File: src/rtl/simple_core.sv
// Five-phase multi-cycle SIMPLE core: fetch, decode, execute, memory, writeback.
// Each instruction takes exactly five clocks; exec starts the core from idle or pauses it.
module simple_core #(
  parameter int              DATA_W   = 16,
  parameter int              ADDR_W   = 12,
  parameter logic [ADDR_W-1:0] RESET_PC = '0
) (
  input  logic              clock,
  input  logic              reset,
  input  logic              exec,
  input  logic [DATA_W-1:0] m_q,
  output logic [ADDR_W-1:0] m_addr,
  output logic [DATA_W-1:0] m_data,
  output logic              m_we,
  output logic [4:0]        phase,
  output logic              running,
  output logic              halted
);
  typedef enum logic [2:0] {IDLE, P1, P2, P3, P4, P5} state_t;

  state_t                 state;
  logic [ADDR_W-1:0]      pc;
  logic [7:0][DATA_W-1:0] rf;
  logic [3:0]             szcv;
  logic [15:0]            ir;
  logic [DATA_W-1:0]      ar, br, dr, d;
  logic                   pause_pend;

  logic [1:0] op1;
  logic [2:0] op2;
  logic [3:0] op3, sh;
  logic       is_ld, is_st, is_li, is_hlt, alu_wr;
  logic signed [7:0] q_off, ir_off;

  assign op1    = ir[15:14];
  assign op2    = ir[13:11];
  assign op3    = ir[7:4];
  assign sh     = ir[3:0];
  assign q_off  = m_q[7:0];
  assign ir_off = ir[7:0];
  assign is_ld  = (op1 == 2'b00);
  assign is_st  = (op1 == 2'b01);
  assign is_li  = (op1 == 2'b10) && (op2 == 3'b000);
  assign is_hlt = (op1 == 2'b11) && (op3 == 4'hF);
  assign alu_wr = (op1 == 2'b11) &&
                  (op3 inside {4'd0, 4'd1, 4'd2, 4'd3, 4'd4, 4'd6, 4'd8, 4'd9, 4'd10, 4'd11});

  // Carry/borrow come from the extra top bit; shifts carry the last bit out in the spare bit.
  logic [DATA_W:0]   sum, diff, sll_w, srl_w, sra_w;
  logic [DATA_W-1:0] rol;
  assign sum   = {1'b0, br} + {1'b0, ar};
  assign diff  = {1'b0, br} - {1'b0, ar};
  assign sll_w = {1'b0, br} << sh;
  assign srl_w = {br, 1'b0} >> sh;
  assign sra_w = $signed({br, 1'b0}) >>> sh;
  assign rol   = (br << sh) | (br >> (DATA_W - int'(sh)));

  logic [DATA_W-1:0] res;
  logic              c, v, upd, take;
  logic              fs, fz, fv;
  assign fs = szcv[3];
  assign fz = szcv[2];
  assign fv = szcv[0];

  always_comb begin
    res  = '0;
    c    = 1'b0;
    v    = 1'b0;
    upd  = 1'b0;
    take = 1'b0;
    case (op1)
      2'b00, 2'b01: res = br + d;
      2'b10: begin
        if (op2 == 3'b100) take = 1'b1;
        else if (op2 == 3'b111) begin
          case (ir[10:8])
            3'd0:    take = fz;
            3'd1:    take = fs ^ fv;
            3'd2:    take = fz | (fs ^ fv);
            3'd3:    take = !fz;
            default: take = 1'b0;
          endcase
        end
      end
      default: begin
        upd = 1'b1;
        case (op3)
          4'd0: begin
            {c, res} = sum;
            v = (br[DATA_W-1] == ar[DATA_W-1]) && (sum[DATA_W-1] != br[DATA_W-1]);
          end
          4'd1, 4'd5: begin
            {c, res} = diff;
            v = (br[DATA_W-1] != ar[DATA_W-1]) && (diff[DATA_W-1] != br[DATA_W-1]);
          end
          4'd2:  res = br & ar;
          4'd3:  res = br | ar;
          4'd4:  res = br ^ ar;
          4'd6:  res = ar;
          4'd8:  {c, res} = sll_w;
          4'd9:  begin res = rol; c = (sh != 4'd0) && rol[0]; end
          4'd10: {res, c} = srl_w;
          4'd11: {res, c} = sra_w;
          default: upd = 1'b0;
        endcase
      end
    endcase
  end

  always_ff @(posedge clock or posedge reset) begin
    if (reset) begin
      state      <= IDLE;
      phase      <= '0;
      running    <= 1'b0;
      halted     <= 1'b0;
      pause_pend <= 1'b0;
      pc         <= RESET_PC;
      rf         <= '0;
      szcv       <= '0;
      ir         <= '0;
      ar         <= '0;
      br         <= '0;
      dr         <= '0;
      d          <= '0;
      m_addr     <= '0;
      m_data     <= '0;
      m_we       <= 1'b0;
    end else begin
      // A P5 exec is handled by the stop decision below, not by the pending flag.
      if (exec && running && state != P5) pause_pend <= 1'b1;
      case (state)
        IDLE: if (exec) begin
          state   <= P1;
          phase   <= 5'b00001;
          running <= 1'b1;
          halted  <= 1'b0;
          m_addr  <= pc;
        end
        P1: begin
          pc    <= pc + ADDR_W'(1);
          state <= P2;
          phase <= 5'b00010;
        end
        P2: begin
          ir    <= m_q[15:0];
          ar    <= rf[m_q[13:11]];
          br    <= rf[m_q[10:8]];
          d     <= DATA_W'(q_off);
          state <= P3;
          phase <= 5'b00100;
        end
        P3: begin
          dr <= res;
          if (upd) szcv <= {res[DATA_W-1], res == '0, c, v};
          if (take) pc <= pc + ADDR_W'(ir_off);
          if (is_ld || is_st) m_addr <= res[ADDR_W-1:0];
          if (is_st) begin
            m_data <= ar;
            m_we   <= 1'b1;
          end
          state <= P4;
          phase <= 5'b01000;
        end
        P4: begin
          m_we  <= 1'b0;
          state <= P5;
          phase <= 5'b10000;
        end
        P5: begin
          if (is_ld) rf[ir[13:11]] <= m_q;
          else if (is_li) rf[ir[10:8]] <= d;
          else if (alu_wr) rf[ir[10:8]] <= dr;
          if (is_hlt || pause_pend || exec) begin
            state      <= IDLE;
            phase      <= '0;
            running    <= 1'b0;
            pause_pend <= 1'b0;
            halted     <= is_hlt;
          end else begin
            state  <= P1;
            phase  <= 5'b00001;
            m_addr <= pc;
          end
        end
        default: begin
          state <= IDLE;
          phase <= '0;
        end
      endcase
    end
  end
endmodule

File: config.mk
export PLATFORM = ihp-sg13g2
export DESIGN_NAME = simple_core
export DESIGN_NICKNAME = d
export VERILOG_FILES = /design/src/rtl/simple_core.sv
export SDC_FILE = /design/constraint.sdc
export NUM_CORES = 1
export LEC_CHECK = 0
export ABC_AREA = 1
export BUFFER_PORTS_ARGS = -buffer_cell sg13g2_buf_2
export CELL_PAD_IN_SITES_DETAIL_PLACEMENT = 0
export CELL_PAD_IN_SITES_GLOBAL_PLACEMENT = 1
export CORE_MARGIN = 20
export CORE_UTILIZATION = 45
export CTS_BUF_LIST = sg13g2_buf_2
export DETAILED_ROUTE_END_ITERATION = 10
export PLACE_DENSITY_LB_ADDON = 0.1
export SYNTH_ARGS = -nofsm -noshare
export SYNTH_HDL_FRONTEND = slang
export SYNTH_SLANG_ARGS = --single-unit
File: constraint.sdc
create_clock -name clock -period 5.9 [get_ports clock]
set_clock_uncertainty 0.1 [all_clocks]
set_input_delay 1.18 -clock clock [delete_from_list [all_inputs] [get_ports clock]]
set_output_delay 1.18 -clock clock [all_outputs]
set_load 0.1 [all_outputs]
==> results of run 1 <==
==> worst paths after layout <==
kind / to / depth (start not counted) / slack [ps]
setup reg to reg: szcv[2] / 29 / 2850
hold reg to reg: rf[51] / 2 / 190
setup / recovery: szcv[2] / 29 / 2850
max in group asynchronous: ar[13] / 7 / 3530
min in group asynchronous: rf[16] / 2 / 940
hold / removal: rf[51] / 2 / 190
==> worst register-to-register path, delay by kind of cell, from the launching register on <==
kind	cells	stage delay [ps]
AOI/OAI and AO/OA	2	180
and+or+nand+nor	23	1720
buffers and inverters	4	720
DFF	1	250
==> through the flow <==
step           utilization [%]  setup WS [ps]  hold slack [ps]
2_1_floorplan                -            237              161
6_report                  46.8           2850              194
3_3_place_gp              45.5           2930              179
4_1_cts                   46.8           2910              195
3_5_place_dp              45.5           2940              179
5_1_grt                   46.8           2530              208
==> synth_stat cells (2+ instances only) <==
cell type    n
a21o_1       8
a21oi_1    196
a21oi_2      6
a221oi_1    10
a22oi_1    160
and2_1      13
and3_1       2
buf_1      217
buf_16       3
buf_2       11
buf_4       20
buf_8       20
dfrbpq_1   247
inv_1      244
inv_2       10
inv_4        3
mux2_1       4
nand2_1    518
nand2_2     57
nand2b_1    22
nand2b_2     3
nand3_1    139
nand3b_1     5
nand4_1      4
nor2_1     229
nor2_2       9
nor2b_1     16
nor2b_2      2
nor3_1      32
nor4_1       8
o21ai_1    476
xnor2_1     17
xor2_1      15
==> final cells by class <==
type | count | area (µm²) | share of cell area [%]
clock buffers | 81 | 735 | 2.16
clock inverters | 27 | 156 | 0.458
inverters | 258 | 1450 | 4.26
multi-input cells | 1953 | 17200 | 50.4
flip-flops and latches | 247 | 12100 | 35.5
repair buffers | 326 | 2460 | 7.23
==> flip-flops by register name, summed over array words and instances, names as in the netlist <==
signal	count
m_we	1
dr	16
halted	1
ir	16
szcv	3
m_addr	12
state	3
rf	128
pause_pend	1
m_data	16
ar	16
br	16
phase	5
running	1
pc	12
==> power by group through the flow <==
stage	Clock [mW]	Combinational, mW	Sequential [mW]
2_1_floorplan	0	3.28	3.77
3_3_place_gp	0	4.51	3.61
3_5_place_dp	0	4.54	3.62
4_1_cts	0.733	4.56	3.59
5_1_grt	0.812	5.09	3.65
6_report	0.746	4.63	3.59
==> layer usage <==
metal   up-vias  routed length [µm]  track usage (%)
Metal1     9522                   -                -
Metal2     9391               45200             30.5
Metal3      991               41500             19.7
Metal4       21                7570            0.667
Metal5        -                 162          0.00350
==> logic make-up after synthesis <==
| group | count (synthesis) | share of synthesized area (%) |
|---|---|---|
| muxes | 5 | 0.278 |
| buffers and inverters | 529 | 12.1 |
| AOI/OAI and AO/OA | 856 | 24.5 |
| and+or+nand+nor | 1060 | 25.4 |
| xor gates and xnor gates | 32 | 1.39 |
| DFF | 247 | 36.3 |
==> impl_results.md, run 1 <==
* Initial Utilization at 45.7%
* Rows at 71
* CTS tree: done
* Gate Count Post-Synth at 2729
* CP peak stage delay at 250 ps
* # setup viols final at 0
* Commonest cells after routing, fill and taps aside: 518 x nand2_1, 476 x o21ai_1, 272 x buf_1
* Synth area leaders: dfrbpq_1 36%, o21ai_1 13%, nand2_1 11%, a21oi_1 5.3%, a22oi_1 5.2%
* Maximum vdd drop at 7.61 mV
* Commonest non-fill, non-tap cell in the layout: nand2_1
* WP data required at 6200 ps
* Top_reg_cell synth: dfrbpq_1
* HP Start: rf[51]
* Vias per cell at 6.89
* Gate power share at 51.6%
* Clock Latency Late Sink at 520 ps
* Register bit total from synthesis at 247
* CTS buffer count at 79
* Residual DRC at 0
* Die H at 312 µm
* RD Place Congestion at 0.538
* # Taps at 0
* Clock root buffer: buf_2
* Largest net degree at the start of global routing at 17
* GR Util All Layers at 12.4%
* Final Power at 8.96 mW
* Post-synth top area share at 36.3%
* Post-CTS Setup Bufs at 0
* Die footprint at 97400 µm²
* Clock group share of total power at 8.3%
* Outcome: finished, violations left
* Netlist Area Pre-Place at 33300 µm²
* Synth warn at 1
* Non-Filler Instances at 2892
* 1st-pass router iterations at 5
* Drt total wl at 94500 µm
* Crit path buf inv count at 4
* Congestion Overflow GR at 0
* Crit. Startpoint: ir[0]
* Syn_area_per_cell at 12.2 µm²
* # clock sinks at 247
* ANT cells at 0
* Crit-path leading delay family: simple AND/OR/NAND/NOR gates
* Die Width at 312 µm
* Sequential share of the synthesized area at 36.3%
* Number of DRC markers in iteration 0 at 1629
* Slew headroom at 71.0%
* RSZ-0062 raised after global routing: false
* Setup TNS Final at 0 ps
* RR Startpoint: ir[0]
* Fin. Hold Viols at 0
* First-pass GRT wire length at 140000 µm
* Initial antenna violation count at 1
* Post-CTS resize count at 0
* Slew Limit Fails at 0
* Std-Cell Core Area at 72900 µm²
* DP HPWL at 76800 µm
* Tcrit/Tclk final at 51.6%
* Worst path slowest cell: dfrbpq_1
* Wire per inst at 32.7 µm
* Total nets after synthesis at 2748
* Placed Instances at 2784
* Pint at 4.79 mW
* Vias in the first global route at 19.1k
* Hold_buf cts at 0
* Max Cap Viol at 0
* Final min period at 3050 ps
* Max-fanout violation count at 1
* Sw frac at 46.5%
* Fin area at 34100 µm²
* P_sw at 4.17 mW
* Fillers at 4718
* Final nets at 2884
* ANT nets after route at 0
* Area post-placement at 33200 µm²
* Worst hold path class: flip-flop to flip-flop
* F_max at 0.328 GHz
* H-tree levels at 4
* Port buffer count at 54
* Pwr Density at 263 nW/µm²
* Lkg Pwr at 2520 nW
* Reg clk slew, reported paths at 50 ps
* Fraction of layout cells with a size suffix above 1 at 8.06%
* CTS max path bufs at 3
* Top Ports at 55
* Crit path capture type: flip-flop
* Cell variety after synth at 36
* Area grow syn2layout at 2.35%
* Worst Setup Start Kind: flip-flop
* Crit Path Class: flip-flop to flip-flop
* CP Max Fanout at 8
* Violated checks: max-fanout violations
* Leading area contributor after synthesis: dfrbpq_1
* Least-Margin Pin Slew at 727 ps
* CP arrival at 3350 ps
* Total vias in the final route at 19.9k
* Share of power burned in registers at 40.0%
(Power assumes the default switching activity.)
==> run 2: changes to the inputs <==
- clock period: 5.9 -> 2.57 ns (I/O delays scaled with it)
==> run 2 against run 1 <==
Compared with the run above: register-to-register slack worse by 2900 ps; largest cell class unchanged; non-clock buffer count is 252 higher; flip-flop and latch count stayed put; highest routed layer unchanged; final cell count is 8.9% higher; the run ends with max-fanout violations, negative setup slack unresolved; via count is 4.2% higher; total power is 150% higher.
==> impl_results.md, run 2 (synthesis results as in run 1) <==
* Outcome: finished, violations left
* Violated checks: max-fanout violations, negative setup slack
* # setup viols final at 1
* CTS tree: done
* RSZ-0062 raised after global routing: true
* Metal3 WL at 42400 µm
* Initial antenna violation count at 2
* Lkg Pwr at 2390 nW
* Reg clk slew, reported paths at 50 ps
* CTS max path bufs at 3
* Wire per inst at 30.8 µm
* Largest register by flop count: rf
* # clock sinks at 247
* Std-Cell Core Area at 72900 µm²
* Least-Margin Pin Slew at 739 ps
* CTS buffer count at 78
* Tcrit/Tclk final at 100%
* Congestion Overflow GR at 0
* Pwr Density at 605 nW/µm²
* Port buffer count at 54
* ANT cells at 0
* First-pass GRT wire length at 143000 µm
* Clock Latency Late Sink at 540 ps
* Final nets at 3135
* Max Cap Viol at 0
* RD Place Congestion at 0.531
* Fillers at 4634
* Crit path capture type: flip-flop
* Crit Path Class: flip-flop to flip-flop
* Final min period at 2580 ps
* Largest net degree at the start of global routing at 17
* CP Max Fanout at 6
* Vias in the first global route at 19.6k
* Fin worst setup slack at -9.98 ps
* # Taps at 0
* Drt total wl at 96900 µm
* Rows at 71
* Final Util at 50.1%
* DP HPWL at 79500 µm
* Final Power at 22.1 mW
* Maximum vdd drop at 15.0 mV
* Area grow syn2layout at 9.68%
* Hold_ws at 122 ps
* ANT nets after route at 0
* Setup TNS Final at -9.98 ps
* Residual DRC at 0
* Die H at 312 µm
* Slew headroom at 70.5%
* Worst Setup Start Kind: flip-flop
* WP data required at 2860 ps
* F_max at 0.388 GHz
* Clock root buffer: buf_2
* Commonest non-fill, non-tap cell in the layout: nand2_1
* GR Util All Layers at 12.7%
* Max-fanout violation count at 1
* Commonest cells after routing, fill and taps aside: 491 x nand2_1, 476 x o21ai_1, 472 x buf_1
* Total vias in the final route at 20.8k
* 1st-pass router iterations at 5
* Worst hold path class: primary input to flip-flop
* Metal4 wire length at 7350 µm
* Slew Limit Fails at 0
* H-tree levels at 4
* Die footprint at 97400 µm²
* Top Ports at 55
* Fraction of layout cells with a size suffix above 1 at 11.3%
* WL Metal2 at 47100 µm
* Initial Utilization at 45.7%
* CP arrival at 2870 ps
* Max reg flops at 128
* Fin. Hold Viols at 0
* Number of DRC markers in iteration 0 at 1499
* Die Width at 312 µm
* Vias per cell at 6.59
## run 2: cell count changes in the layout (fill, tap and decap cells not counted), moves of 12 or more
cell	previous run	this run
buf_4	0	14
dfrbpq_1	247	235
nand2_2	57	84
nand2_1	518	491
buf_1	272	472
dfrbpq_2	0	12
buf_2	135	162
## run 2: layout make-up
type / instances / area, µm² / area share (%)
clock inverter: 31 / 185 / 0.507
inverter: 258 / 1460 / 4.00
timing repair buffer: 578 / 4620 / 12.7
clock buffer: 81 / 735 / 2.01
multi-input combinational: 1953 / 17400 / 47.7
sequential: 247 / 12100 / 33.2
## run 2: routing by layer
metal / global-route usage (%) / part of all wire, % / up-vias
Metal5: 0 / 0.080 / -
Metal4: 0.536 / 7.6 / 8
Metal3: 20.0 / 44 / 956
Metal2: 31.5 / 49 / 9760
Metal1: - / - / 10030
## run 2: power by group
part	internal [mW]	switching [mW]	total [mW]
registers	7.29	0.958	8.25
clock network	0.661	1.04	1.70
logic	4.08	8.07	12.1
total	12.0	10.1	22.1
## run 2: per-stage QoR
stage,std cells,worst slack (ps),cell area (µm²)
2_1_floorplan,2729,403,33300
3_3_place_gp,3001,-68.1,35000
3_5_place_dp,3001,-59.7,35000
4_1_cts,3131,1.65,36100
5_1_grt,3148,-150,36500
6_report,3148,-9.98,36500
## run 2: worst max-delay path: stages (launching register included)
cell      delay [ps]
dfrbpq_2         220
buf_8            100
buf_8             80
nand2_1           50
o21ai_1          100
buf_2            120
o21ai_1          170
o21ai_1          140
a21oi_1          100
nand3_1          100
nand2_1           60
nand3_1          100
nor2_2            60
nand3_1          120
nor2_2            80
nand2_2           60
nor2_2            50
nand3_1           90
nor2_1            80
nor2b_1          110
nand3_1          100
nor2_2            70
nand2_2           50
nor2_2            50
nand2_2           50
nand2_2           30
## run 2: path summary, 6_finish.rpt
path	from	to	slack, ps	cells after the start
min reg2reg	phase[1]	phase[1]	190	2
max	ir[0]	szcv[2]	-10	25
max reg2reg	ir[0]	szcv[2]	-10	25
min	exec	pause_pend	120	3
min in group asynchronous	reset	rf[78]	280	3
max in group asynchronous	reset	rf[92]	1510	5
## run 2: timing repair
item                       in CTS  in global routing
hold buffers                    0                  0
resized for setup              16                 74
pin swaps                      10                 34
setup endpoints to repair       3                 16
setup buffers                  19                 19
==> run 3: changes to the inputs <==
- CELL_PAD_IN_SITES_DETAIL_PLACEMENT: 0 -> not set
- CELL_PAD_IN_SITES_GLOBAL_PLACEMENT: 1 -> not set
- CORE_UTILIZATION: 45 -> 50
- CTS_CLUSTER_SIZE: not set -> 5
- PLACE_DENSITY: not set -> 0.7
- PLACE_DENSITY_LB_ADDON: 0.1 -> not set
==> run 3 against run 2 <==
Compared with the run above: the flow finishes with violations (max-fanout violations); largest cell class unchanged; final cell count is 2.6% lower; sequential share of layout area is 0.64 points higher; sequential power is 0.6% higher; cell area is 1.9% lower; total power is 0.82% lower; worst hold slack better by 2.4 ps; critical path depth is 3 higher; flip-flop and latch count stayed put; combinational power hardly changed.
==> impl_results.md, run 3 (synthesis results as in run 1) <==
* Outcome: finished, violations left
* Violated checks: max-fanout violations
* Crit path capture type: flip-flop
* WL Metal2 at 41800 µm
* Rows at 67
* Drt total wl at 95400 µm
* Congestion Overflow GR at 0
* Fin. Hold Viols at 0
* Initial Utilization at 51.0%
* CTS tree: done
* Area grow syn2layout at 7.57%
* Fillers at 3918
* Placed Instances at 2930
* ANT cells at 0
* Die Width at 298 µm
* 1st-pass router iterations at 5
* Residual DRC at 0
* Clock Latency Late Sink at 530 ps
* Top Ports at 55
* Vias per cell at 6.88
* Number of DRC markers in iteration 0 at 1693
* Pwr Density at 612 nW/µm²
* Metal3 WL at 42600 µm
* DP HPWL at 76700 µm
* Crit path capture: szcv[2]
* Die H at 298 µm
* Reg clk slew, reported paths at 60 ps
* Wire per inst at 31.1 µm
* Max Cap Viol at 0
* Maximum vdd drop at 41.5 mV
* F_max at 0.397 GHz
* # Taps at 0
* GR Util All Layers at 13.7%
* Crit Path Class: flip-flop to flip-flop
* Layer with the highest usage: Metal2
* CTS max path bufs at 3
* Max reg flops at 128
* # setup viols final at 0
* Metal4 wire length at 10500 µm
* Least-Margin Pin Slew at 669 ps
* RD Place Congestion at 0.545
* Hold_ws at 124 ps
* CP peak stage delay at 230 ps
* RR Endpoint: szcv[2]
* Initial antenna violation count at 1
* Fraction of layout cells with a size suffix above 1 at 11.1%
* Slew headroom at 73.3%
* Routing usage on Metal4 at 1.59%
* Commonest cells after routing, fill and taps aside: 500 x nand2_1, 476 x o21ai_1, 392 x buf_1
* Crit. Startpoint: ir[0]
* CP arrival at 2830 ps
* H-tree levels at 4
* Clock root buffer: buf_2
* Worst hold path class: primary input to flip-flop
* First-pass GRT wire length at 141000 µm
* Final Util at 54.9%
* CP Max Fanout at 8
* Final min period at 2520 ps
* Vias in the first global route at 19.7k
* Hold_buf cts at 0
* Total vias in the final route at 21.1k
* Metal3 Use GR at 22.3%
* # clock sinks at 247
* RR Startpoint: ir[0]
* Tcrit/Tclk final at 98.0%
* Final Power at 21.9 mW
* Die footprint at 88900 µm²
* R2R depth at 28
* Port buffer count at 54
* Max-fanout violation count at 1
* Slew Limit Fails at 0
* Largest net degree at the start of global routing at 17
* WP data required at 2880 ps
* Std-Cell Core Area at 65300 µm²
* Worst Setup Start Kind: flip-flop
* Commonest non-fill, non-tap cell in the layout: nand2_1
* CTS buffer count at 78
* Worst path slowest cell: dfrbpq_2
* Largest register by flop count: rf
* Final nets at 3059
* Grt Metal2 use at 31.8%
* ANT nets after route at 0
* Worst reg-to-reg setup slack at 50 ps
* RSZ-0062 raised after global routing: true
* Lkg Pwr at 1980 nW
* Non-Filler Instances at 3067
==> run 3: worst min-delay path by stage <==
stage | start | end | slack [ps] | cells after the start
2_1_floorplan | pc[11] | pc[11] | 160 | 1
3_3_place_gp | pc[11] | pc[11] | 170 | 1
3_5_place_dp | pc[11] | pc[11] | 180 | 1
4_1_cts | m_q[14] | ir[14] | 90 | 3
5_1_grt | m_q[6] | ir[6] | 40 | 3
6_report | m_q[14] | ir[14] | 120 | 3
==> run 3: metal layers <==
metal	share of wire, %	vias up
Metal1	-	9876
Metal2	44	9843
Metal3	45	1324
Metal4	11	46
Metal5	0.53	-
==> run 3: timing repair <==
action / in CTS / in global routing
endpoints found under the setup margin: 1 / 12
gates cloned: 0 / 0
resized for setup: 1 / 63
setup buffers: 2 / 28
pin swaps: 2 / 36
==> run 3: metrics by stage <==
step | TNS [ps] | setup WS, ps | area [µm²]
finish | 0 | 51.4 | 35800
floorplan | 0 | 403 | 33300
global placement | -137 | -137 | 34500
global route | -465 | -128 | 35800
detailed placement | -93.3 | -93.3 | 34500
CTS | 0 | 1.81 | 35400
==> run 3: area by class of cell <==
class | instances | area, µm² | area share [%]
clock inverter | 26 | 156 | 0.435
multi-input combinational | 1953 | 17400 | 48.4
clock buffer | 81 | 735 | 2.05
sequential | 247 | 12100 | 33.8
inverter | 258 | 1460 | 4.08
timing repair buffer | 502 | 4010 | 11.2
==> run 3: worst max-delay path, delay by kind of cell, from the launching register on <==
kind | cells | cell delay [ps]
AO/OA/AOI/OAI | 1 | 90
AND/OR/NAND/NOR | 24 | 1760
flip-flops | 1 | 230
buffers and inverters | 3 | 280
==> run 3: power breakdown <==
part	total [mW]	internal (mW)	switching, mW
sequential	8.30	7.29	1.01
clock	1.68	0.654	1.03
combinational	11.9	3.79	8.14
